## src/rtl/pix_tx_framer.sv

```systemverilog
// rtl/pix_tx_framer.sv - CCD pixel buffer and line framer feeding the FT232H TX FIFO
// Frame: A5 5A line_hi line_lo {pix_hi pix_lo}*LINE_PIXELS csum (XOR of pixel bytes).
module pix_tx_framer #(
   parameter int LINE_PIXELS = 2048,
   parameter int DEPTH       = 64
) (
   input  logic        clk_100M,
   input  logic        nrst,
   input  logic        en,
   input  logic        pix_valid,
   input  logic [15:0] pix_data,
   input  logic        tx_full,
   output logic        tx_wrreq,
   output logic [7:0]  tx_data,
   output logic [15:0] line_cnt,
   output logic        ovf
);

   localparam int AW = $clog2(DEPTH);

   typedef enum logic [2:0] {IDLE, HDR0, HDR1, LNH, LNL, PXH, PXL, CSUM} state_t;

   state_t      state, state_nx;
   logic [15:0] mem [DEPTH];
   logic [AW:0] wr_ptr, rd_ptr;
   logic [15:0] head;
   logic [15:0] pix_idx;
   logic [7:0]  lo_byte, csum;
   logic        empty, full, push, pop, byte_ok, last_pix;
   logic        en_q, en_rise, clr_pend, do_clr;

   assign empty    = (wr_ptr == rd_ptr);
   assign full     = (wr_ptr[AW] != rd_ptr[AW]) && (wr_ptr[AW-1:0] == rd_ptr[AW-1:0]);
   assign head     = mem[rd_ptr[AW-1:0]];
   assign last_pix = (pix_idx == 16'(LINE_PIXELS - 1));

   // In PXH an empty buffer is only usable once the scan has stopped (zero padding).
   assign byte_ok  = (state != PXH) || !empty || !en;
   assign tx_wrreq = (state != IDLE) && !tx_full && byte_ok;
   assign pop      = (state == PXH) && tx_wrreq && !empty;
   assign push     = pix_valid && en && (!full || pop);

   assign en_rise  = en && !en_q;
   assign do_clr   = (state == IDLE) && (en_rise || clr_pend);

   always_comb begin
      state_nx = state;
      tx_data  = 8'h00;
      case (state)
         IDLE: if (!empty) state_nx = HDR0;
         HDR0: begin
            tx_data = 8'hA5;
            if (tx_wrreq) state_nx = HDR1;
         end
         HDR1: begin
            tx_data = 8'h5A;
            if (tx_wrreq) state_nx = LNH;
         end
         LNH: begin
            tx_data = line_cnt[15:8];
            if (tx_wrreq) state_nx = LNL;
         end
         LNL: begin
            tx_data = line_cnt[7:0];
            if (tx_wrreq) state_nx = PXH;
         end
         PXH: begin
            tx_data = empty ? 8'h00 : head[15:8];
            if (tx_wrreq) state_nx = PXL;
         end
         PXL: begin
            tx_data = lo_byte;
            if (tx_wrreq) state_nx = last_pix ? CSUM : PXH;
         end
         CSUM: begin
            tx_data = csum;
            if (tx_wrreq) state_nx = IDLE;
         end
         default: state_nx = IDLE;
      endcase
   end

   always_ff @(posedge clk_100M) begin
      if (push) mem[wr_ptr[AW-1:0]] <= pix_data;
   end

   always_ff @(posedge clk_100M or negedge nrst) begin
      if (!nrst) begin
         state    <= IDLE;
         wr_ptr   <= '0;
         rd_ptr   <= '0;
         pix_idx  <= '0;
         lo_byte  <= '0;
         csum     <= '0;
         line_cnt <= '0;
         ovf      <= 1'b0;
         en_q     <= 1'b0;
         clr_pend <= 1'b0;
      end else begin
         state <= state_nx;
         en_q  <= en;
         if (push) wr_ptr <= wr_ptr + 1'b1;
         if (pop)  rd_ptr <= rd_ptr + 1'b1;

         // A scan restart mid-frame is deferred until the framer is back in IDLE.
         if (do_clr)       clr_pend <= 1'b0;
         else if (en_rise) clr_pend <= 1'b1;

         if (do_clr) ovf <= 1'b0;
         if (pix_valid && en && full && !pop) ovf <= 1'b1;

         if (do_clr)                          line_cnt <= '0;
         else if (state == CSUM && tx_wrreq)  line_cnt <= line_cnt + 16'd1;

         if (state == IDLE) begin
            pix_idx <= '0;
            csum    <= '0;
         end
         if (state == PXH && tx_wrreq) lo_byte <= empty ? 8'h00 : head[7:0];
         if (state == PXL && tx_wrreq) pix_idx <= pix_idx + 16'd1;
         if ((state == PXH || state == PXL) && tx_wrreq) csum <= csum ^ tx_data;
      end
   end

endmodule

```

## config.mk

```make
export PLATFORM = ihp-sg13g2
export DESIGN_NAME = pix_tx_framer
export DESIGN_NICKNAME = d
export VERILOG_FILES = /design/src/rtl/pix_tx_framer.sv
export SDC_FILE = /design/constraint.sdc
export NUM_CORES = 1
export LEC_CHECK = 0
export ABC_CLOCK_PERIOD_IN_PS = 3250
export BUFFER_PORTS_ARGS = -buffer_cell sg13g2_buf_2
export CORE_ASPECT_RATIO = 0.9
export CORE_MARGIN = 20
export CORE_UTILIZATION = 55
export DETAILED_ROUTE_END_ITERATION = 8
export GPL_TIMING_DRIVEN = 0
export PLACE_DENSITY = 0.74
export SETUP_SLACK_MARGIN = 0.3
export SLEW_MARGIN = 20
export SYNTH_ARGS = -nofsm -noshare
export SYNTH_HDL_FRONTEND = slang
export SYNTH_SLANG_ARGS = --single-unit
```

## constraint.sdc

```tcl
create_clock -name clk_100M -period 3.25 [get_ports clk_100M]
set_input_delay 0 -clock clk_100M [delete_from_list [all_inputs] [get_ports clk_100M]]
set_output_delay 0 -clock clk_100M [all_outputs]
set_load 0.01 [all_outputs]
```

==> metrics.yaml, run 1 <==
startpoint_type: "flop"
wl_metal2_um: 110000
total_leakage_power_uw: 4.43
place_congestion: 0.481
placement.cell_area_um2: 105000
first_pass_iters: 5
power_switching_uw: 9600
grt_first_pass_wirelength_um: 326000
critPathKind: "reg2reg"
total_power_uw: 44900
tightest_slew_ps: 755
fin_crit_ps: 2890
cpMostUsedCell: "buf_4"
drive_gt1_share_pct: 11.6
antenna_cells: 0
synth_warnings: 1
combPwrFrac_pct: 23.2
ys_ff_latch: 1092
period_share_pct: 88.9
vias: 32100
status: "finished with violations"
path_buf_inv: 10
start_util_pct: 55.8
die_width_um: 479
rsz0062_at_grt: "yes"
grt_pass1_vias: 34000
num_tap_cells: 0
max-vdd-ir-drop_mv: 9.02
worstSetupEndpointType: "flop"
vias_per_cell: 6.46
drv_slew: 0
synthToLayoutAreaGrowth_pct: 20.7
p_per_area_nw_per_um2: 390
slew_headroom_pct: 69.9
wl_metal4_um: 8510
grt_max_degree: 17
wl_metal3_um: 121000
fp.dieH_um: 435
core_um2: 171000
rrSetupSlack_ps: 360
reg2reg_from: "rd_ptr[1]"
gr-total-overflow: 0
critPathLaunch: "rd_ptr[1]"
num_rows: 103
wirelength_um: 240000
cp.depth: 14
finalSetupTns_ps: 0
clock_sinks: 1092
ys_seq_area_share_pct: 56.1
fin_nets: 4986
drv_fanout: 1
worstPathCellList: "buf_8 > buf_4 > buf_4 > buf_4 > buf_2 > buf_8 > buf_2 > buf_4 > buf_2 > mux4_1 > mux4_1 > mux4_1 > a22oi_1 > inv_1"
violations: "fanout limit"
cp_max_fo: 8
htreeDepth: 5
synthDistinctLibCells: 38
drt_iter0_drc: 2043
cts_tree: "built"
fin_skew_ps: 12.2
ff2ff_path_depth: 14
fin_util_pct: 67.4
path_delay_family: "buffers and inverters"
swShare_pct: 21.4
cts_buffers: 186
final_area_um2: 115000
grt_usage_pct: 14.6
maxCapViolCount: 0
dieArea_um2: 208000
power_frac_clock_pct: 29.0
critical_path_required_ps: 3550
finalSetupViolCount: 0
r2r-end: "lo_byte[0]"
min_path_type: "in2reg"
drc: 0
internal_power_uw: 35300
hold_viol: 0
worstHoldPathCells: 3
ant_nets: 0
cpPeakStageDelay_ps: 310
seqPwrFrac_pct: 47.7
cts-root-buf: "buf_16"
path_clk_slew_ps: 30
min-delay-start: "pix_data[5]"
clkLatencyLatePin_ps: 410
numPortBuffers: 29
antenna_found_initial: 1
fill_cells: 7087
arrival_ps: 3190
top_layer: "Metal5"
clock.fmax_mhz: 346
cts_buffer_depth: 4
io_pins: 47
dpl.hpwl_um: 191000
syn_inst: 3411
crit_end: "lo_byte[0]"
netlist_area_um2: 95400
crit_slowest_cell: "mux4_1"
syn_avg_cell_area_um2: 28.0
wl_per_cell_um: 48.2
-- timing repair --
item	CTS	global route
gates resized for setup	130	32
setup buffers	3	5
pin swaps	4	4
gates cloned	0	0
hold endpoints to repair	73	0
hold buffers	18	0
setup endpoints to repair	30	129
-- Yosys cell counts (all sizes together) --
cell type / n / area share, %
or4: 3 / 0.046
buf: 407 / 6.3
a22oi: 31 / 0.35
and4: 5 / 0.076
xnor2: 20 / 0.30
a21oi: 43 / 0.41
inv: 26 / 0.15
nor2b: 27 / 0.27
xor2: 17 / 0.26
or3: 3 / 0.040
dfrbpq: 1092 / 56
or2: 5 / 0.048
mux2: 1089 / 21
and2: 19 / 0.18
nand3: 31 / 0.29
mux4: 290 / 12
and3: 6 / 0.080
nand2: 79 / 0.64
nand3b: 1 / 0.013
nand4: 16 / 0.18
nor2: 85 / 0.69
tiehi: 1 / 0.0076
o21ai: 52 / 0.49
nor4: 9 / 0.13
nor3: 17 / 0.19
nand2b: 18 / 0.17
a221oi: 10 / 0.15
a21o: 9 / 0.12
-- placed cells by master (no fill, tap or decap), drive strengths merged, types with 5 or more instances in the layout --
cell,Yosys,routed
a21o,9,9
a21oi,43,43
a221oi,10,10
a22oi,31,31
and2,19,19
and3,6,6
and4,5,5
buf,407,927
dfrbpq,1092,1092
dlygate4sd3,0,18
inv,26,27
mux2,1089,1089
mux4,290,290
nand2,79,79
nand2b,18,18
nand3,31,31
nand4,16,16
nor2,85,85
nor2b,27,27
nor3,17,17
nor4,9,9
o21ai,52,52
or2,5,5
tiehi,1,1024
xnor2,20,20
xor2,17,17
-- kinds of logic after synthesis --
group,share of synthesized area (%)
muxes,32.3
AOI/OAI and AO/OA,1.53
xor gates and xnor gates,0.563
and+or+nand+nor,3.05
buffers and inverters,6.46
DFF,56.1
other,0.00761
-- area by class of cell --
class	instances	area, um2	share of cell area, %
buffer	407	6110	5.31
clock buffer	195	8850	7.69
clock inverter	1	10.9	0.00946
inverter	26	142	0.123
multi-input combinational	1885	35800	31.1
sequential	1092	53500	46.5
tie	1024	7430	6.46
timing repair buffer	343	3270	2.84
-- sequential cells by signal, summed over array words and instances (netlist names) --
| register | count |
|---|---|
| mem | 1024 |
| rd_ptr | 7 |
| en_q | 1 |
| ovf | 1 |
| line_cnt | 16 |
| pix_idx | 16 |
| csum | 8 |
| clr_pend | 1 |
| wr_ptr | 7 |
| lo_byte | 8 |
| state | 3 |
-- power groups by stage --
| stage | logic, uW | registers [uW] | clock network (uW) |
|---|---|---|---|
| 2_1_floorplan | 6960 | 21300 | 0 |
| 3_3_place_gp | 9310 | 21500 | 0 |
| 3_5_place_dp | 10100 | 21600 | 0 |
| 4_1_cts | 10200 | 21400 | 13000 |
| 5_1_grt | 10800 | 21500 | 13400 |
| 6_report | 10400 | 21400 | 13000 |
-- per-layer routing --
metal   up-vias  global-route usage (%)
Metal1    15700                       -
Metal2    15500                    31.1
Metal3      796                    26.7
Metal4       30                   0.813
Metal5        -                  0.0778
-- worst min path at each step --
stage	slack, ps	end
after CTS	20	mem[54][6]
after detailed placement	100	en_q
final	100	mem[52][5]
after global placement	100	en_q
after global routing	50	mem[54][6]
after floorplan	30	en_q
-- worst register-to-register path, stage by stage, from the launching register on --
cell,delay [ps]
dfrbpq_1,190
buf_8,100
buf_4,130
buf_4,180
buf_4,200
buf_2,290
buf_8,170
buf_2,200
buf_4,190
buf_2,220
mux4_1,180
mux4_1,260
mux4_1,310
a22oi_1,120
inv_1,40
-- metrics by stage --
step / worst slack, ps / std cells / hold slack, ps
6_report: 360 / 4973 / 102
5_1_grt: 227 / 4973 / 50.9
4_1_cts: 279 / 4968 / 22.7
3_5_place_dp: -1190 / 4751 / 97.9
3_3_place_gp: 487 / 4463 / 97.2
2_1_floorplan: 1460 / 4434 / 32.2
No activity file was read; power rests on OpenSTA's default activity.
==> run 2: changes to the inputs <==
--- a/config.mk
+++ b/config.mk
@@ -9,11 +9,9 @@
 export BUFFER_PORTS_ARGS = -buffer_cell sg13g2_buf_2
 export CORE_ASPECT_RATIO = 0.9
 export CORE_MARGIN = 20
-export CORE_UTILIZATION = 55
+export CORE_UTILIZATION = 40
 export DETAILED_ROUTE_END_ITERATION = 8
 export GPL_TIMING_DRIVEN = 0
-export PLACE_DENSITY = 0.74
-export SETUP_SLACK_MARGIN = 0.3
 export SLEW_MARGIN = 20
 export SYNTH_ARGS = -nofsm -noshare
 export SYNTH_HDL_FRONTEND = slang
==> metrics.yaml, run 2 (same netlist as run 1, synthesis figures left out) <==
status: "finished with violations"
fin_util_pct: 48.8
path_clk_slew_ps: 30
cts_buffers: 186
reg2reg_from: "rd_ptr[2]"
drv_fanout: 1
worstSetupEndpointType: "flop"
synthToLayoutAreaGrowth_pct: 20.3
slew_headroom_pct: 75.0
wl_per_cell_um: 49.7
cts_buffer_depth: 4
grt_max_degree: 17
place_congestion: 0.477
critPathKind: "reg2reg"
whs_ps: 107
fin_nets: 4982
fp.dieH_um: 503
antenna_cells: 0
htreeDepth: 5
final_cell_mix: "dfrbpq_1, mux2_1, tiehi"
placement.cell_area_um2: 105000
drv_slew: 0
worstPathCellList: "buf_2 > buf_4 > buf_4 > buf_4 > buf_2 > buf_2 > buf_4 > buf_2 > buf_1 > mux4_1 > mux4_1 > mux4_1 > a22oi_1 > inv_1"
fin_crit_ps: 3130
dieArea_um2: 279000
vias: 32100
dpl.hpwl_um: 197000
max-vdd-ir-drop_mv: 14.3
grt_first_pass_wirelength_um: 334000
ant_nets: 0
critPathLaunch: "rd_ptr[2]"
antenna_found_initial: 0
vias_per_cell: 6.47
drt_iter0_drc: 1878
num_rows: 121
clkLatencyLatePin_ps: 420
clock_sinks: 1092
period_share_pct: 96.2
rrSetupSlack_ps: 120
final_area_um2: 115000
finalSetupViolCount: 0
finalSetupTns_ps: 0
start_util_pct: 40.6
first_pass_iters: 5
maxCapViolCount: 0
drive_gt1_share_pct: 11.3
r2r-end: "lo_byte[4]"
fill_cells: 12400
p_per_area_nw_per_um2: 391
hold_viol: 0
tightest_slew_ps: 627
crit_end: "lo_byte[4]"
num_tap_cells: 0
grt_pass1_vias: 34200
clock.fmax_mhz: 320
rsz0062_at_grt: "no"
numPortBuffers: 29
wirelength_um: 247000
layout_commonest_cell: "dfrbpq_1"
cts_tree: "built"
arrival_ps: 3420
cp_max_fo: 8
layout_setup_ws_ps: 124
largest_reg_flops: 1024
die_width_um: 555
total_leakage_power_uw: 8.41
min_path_type: "in2reg"
startpoint_type: "flop"
fin_skew_ps: 16.3
crit_slowest_cell: "buf_1"
violations: "fanout limit"
core_um2: 235000
io_pins: 47
cts-root-buf: "buf_16"
ff2ff_path_depth: 14
grt_usage_pct: 11.2
critical_path_required_ps: 3550
drc: 0
pre_cts_ws_ps: -1260
gr-total-overflow: 0
cpPeakStageDelay_ps: 420
-- run 2: cell count changes in the layout (fill, tap and decap cells not counted), sizes merged --
cell / delta
buf: -5
dlygate4sd3: +1
-- run 2: what timing repair did --
action / 4_1_cts / 5_1_grt
endpoints found under the hold margin: 70 / 0
pin swaps: 3 / 6
resized for setup: 86 / 20
setup buffers: 0 / 4
endpoints found under the setup margin: 29 / 10
hold buffers: 19 / 0
-- run 2: worst min-delay path by stage --
stage,cells after the start,start,slack [ps],end
after floorplan,0,en,30,en_q
after CTS,4,tx_full,30,state[2]
after detailed placement,1,en,100,en_q
after global placement,1,en,100,en_q
after global routing,3,pix_data[6],50,mem[53][6]
final,3,pix_data[5],110,mem[53][5]
-- run 2: per-stage QoR --
| stage | total power [uW] | instances |
|---|---|---|
| floorplan | 28300 | 4434 |
| detailed placement | 31700 | 4750 |
| CTS | 44700 | 4965 |
| finish | 44800 | 4969 |
| global route | 45800 | 4969 |
| global placement | 30900 | 4463 |
-- run 2: final cells by class --
cell class	instances	area, um2	area share, %
clock buffers	195	8850	7.71
plain buffers	407	6040	5.26
multi-input cells	1885	35800	31.2
clock inverters	1	10.9	0.00949
repair buffers	339	2990	2.61
tie cells	1024	7430	6.48
flip-flops and latches	1092	53500	46.6
inverters	26	142	0.123
-- run 2: power breakdown --
part | switching [uW] | total [uW] | internal (uW)
sequential | 611 | 21400 | 20800
combinational | 4630 | 10300 | 5640
clock | 4380 | 13100 | 8730
total | 9630 | 44800 | 35200
-- run 2: critical path: cells and delay by family (launching register included) --
family / cells / cell delay, ps
compound gates: 1 / 120
buf+inv: 10 / 1850
flops: 1 / 170
mux: 3 / 830
-- run 2: metal layers --
| metal | track usage (%) | share of wire [%] | vias to the layer above | wire length (um) |
|---|---|---|---|---|
| Metal5 | 0.211 | 0.62 | - | 1520 |
| Metal4 | 0.446 | 2.7 | 40 | 6680 |
| Metal3 | 20.4 | 50 | 656 | 124000 |
| Metal2 | 24.2 | 47 | 15700 | 115000 |
| Metal1 | - | - | 15700 | - |
==> run 3: changes to the inputs <==
--- a/config.mk
+++ b/config.mk
@@ -7,7 +7,7 @@
 export LEC_CHECK = 0
 export ABC_CLOCK_PERIOD_IN_PS = 3250
 export BUFFER_PORTS_ARGS = -buffer_cell sg13g2_buf_2
-export CORE_ASPECT_RATIO = 0.9
+export CORE_ASPECT_RATIO = 0.6
 export CORE_MARGIN = 20
 export CORE_UTILIZATION = 40
 export DETAILED_ROUTE_END_ITERATION = 8
==> constraint.sdc (replaced) <==
create_clock -name clk_100M -period 3.25 [get_ports clk_100M]
set_input_delay 0.4875 -clock clk_100M [delete_from_list [all_inputs] [get_ports clk_100M]]
set_output_delay 0.4875 -clock clk_100M [all_outputs]
set_load 0.01 [all_outputs]
==> metrics.yaml, run 3 (same netlist as run 1, synthesis figures left out) <==
antenna_cells: 0
dpl.cell_count: 4750
clock.fmax_mhz: 312
arrival_ps: 2720
status: "finished with violations"
critical_path_required_ps: 2760
grt_max_degree: 17
wl_per_cell_um: 53.5
finalSetupViolCount: 0
fin_skew_ps: 27.5
path_buf_inv: 6
drv_slew: 0
slew_headroom_pct: 69.7
cts_tree: "built"
final_area_um2: 116000
ff2ff_path_depth: 13
htreeDepth: 5
fill_cells: 12300
grt_first_pass_wirelength_um: 354000
cpMostUsedCell: "buf_2"
dpl.hpwl_um: 213000
rsz0062_at_grt: "yes"
synthToLayoutAreaGrowth_pct: 21.4
critPathKind: "reg2out"
drive_gt1_share_pct: 11.6
cts_buffer_depth: 4
final_cell_mix: "dfrbpq_1, mux2_1, tiehi"
rrSetupSlack_ps: 100
largest_reg_flops: 1024
period_share_pct: 98.6
drc: 0
clock_sinks: 1092
vias_per_cell: 6.38
worstHoldPathCells: 1
die_width_um: 670
worstPathCellList: "buf_8 > buf_2 > buf_2 > buf_2 > buf_4 > mux4_1 > nand2b_1 > o21ai_1 > a21oi_1 > a21oi_2 > o21ai_1 > buf_2"
tightest_slew_ps: 758
antenna_found_initial: 2
total_leakage_power_uw: 8.42
hold-path-endpoint: "en_q"
reg2reg_from: "rd_ptr[0]"
num_rows: 99
start_util_pct: 40.5
fp.dieH_um: 418
first_pass_iters: 4
wirelength_um: 266000
dieArea_um2: 280000
core_um2: 236000
fin_util_pct: 49.1
min_path_type: "in2reg"
layout_commonest_cell: "dfrbpq_1"
ant_nets: 0
vias: 31700
numPortBuffers: 29
cpPeakStageDelay_ps: 310
path_delay_family: "buffers and inverters"
fin_nets: 4987
cp_max_fo: 8
gr-total-overflow: 0
cts-root-buf: "buf_16"
placement.cell_area_um2: 105000
min-delay-start: "en"
violations: "fanout limit"
io_pins: 47
worstSetupEndpointType: "output port"
place_congestion: 0.485
clkLatencyLatePin_ps: 440
drt_iter0_drc: 1438
stdcell_count: 4974
startpoint_type: "flop"
grt_pass1_vias: 34700
max-vdd-ir-drop_mv: 9.58
drv_fanout: 1
fin_crit_ps: 3210
cts_buffers: 186
grt_usage_pct: 12.0
crit_slowest_cell: "o21ai_1"
r2r-end: "lo_byte[5]"
num_tap_cells: 0
path_clk_slew_ps: 30
hold_viol: 0
maxCapViolCount: 0
p_per_area_nw_per_um2: 399
run 3: what timing repair did:
item,CTS,global route
resized for setup,202,14
endpoints found under the setup margin,30,8
hold buffers,0,0
setup buffers,26,4
pin swaps,16,7
run 3: layout make-up:
type,count,area [um2],area share [%]
plain buffers,405,6440,5.57
clock buffers,195,8850,7.64
clock inverters,1,10.9,0.00941
inverters,26,143,0.124
multi-input cells,1885,35800,30.9
flip-flops and latches,1092,53500,46.2
tie cells,1024,7430,6.42
repair buffers,346,3590,3.10
run 3: routing by layer:
metal | vias to the layer above | part of all wire (%) | GRT usage [%] | wire length, um
Metal1 | 15700 | - | - | -
Metal2 | 15400 | 37 | 19.9 | 98200
Metal3 | 571 | 60 | 26.5 | 160000
Metal4 | 64 | 1.7 | 0.274 | 4570
Metal5 | - | 1.3 | 0.497 | 3340
run 3: how the worst max path moves through the flow:
| stage | cells past startpoint | slack, ps | to | start |
|---|---|---|---|---|
| after floorplan | 8 | 1370 | tx_data[0] | rd_ptr[0] |
| after global placement | 10 | -110 | tx_data[7] | rd_ptr[1] |
| after detailed placement | 14 | -1890 | tx_data[1] | rd_ptr[0] |
| after CTS | 13 | 4 | tx_data[7] | rd_ptr[1] |
| after global routing | 13 | -60 | tx_data[7] | rd_ptr[1] |
| final | 12 | 40 | tx_data[7] | rd_ptr[1] |
run 3: through the flow:
step / hold slack (ps) / power [uW] / setup slack [ps] / TNS (ps)
6_report: 157 / 46200 / 44.5 / 0
5_1_grt: 35.3 / 47000 / -57.0 / -57.0
3_3_place_gp: 281 / 31200 / -113 / -113
2_1_floorplan: 266 / 28300 / 1370 / 0
3_5_place_dp: 286 / 32100 / -1890 / -30550
4_1_cts: 43.5 / 45800 / 4.37 / 0
run 3: report_power, final:
part	internal, uW	total (uW)	switching (uW)
Combinational	6230	11500	5280
Clock	8740	13200	4490
Sequential	20800	21400	631
run 3: worst register-to-register path, stage by stage, from the launching register on:
cell      delay, ps
dfrbpq_1        190
buf_8            90
buf_16           70
buf_16           70
buf_16           70
buf_4           140
buf_1           500
buf_4           340
buf_2           400
mux4_1          420
mux4_1          260
mux4_1          330
a22oi_1         110
inv_1            50
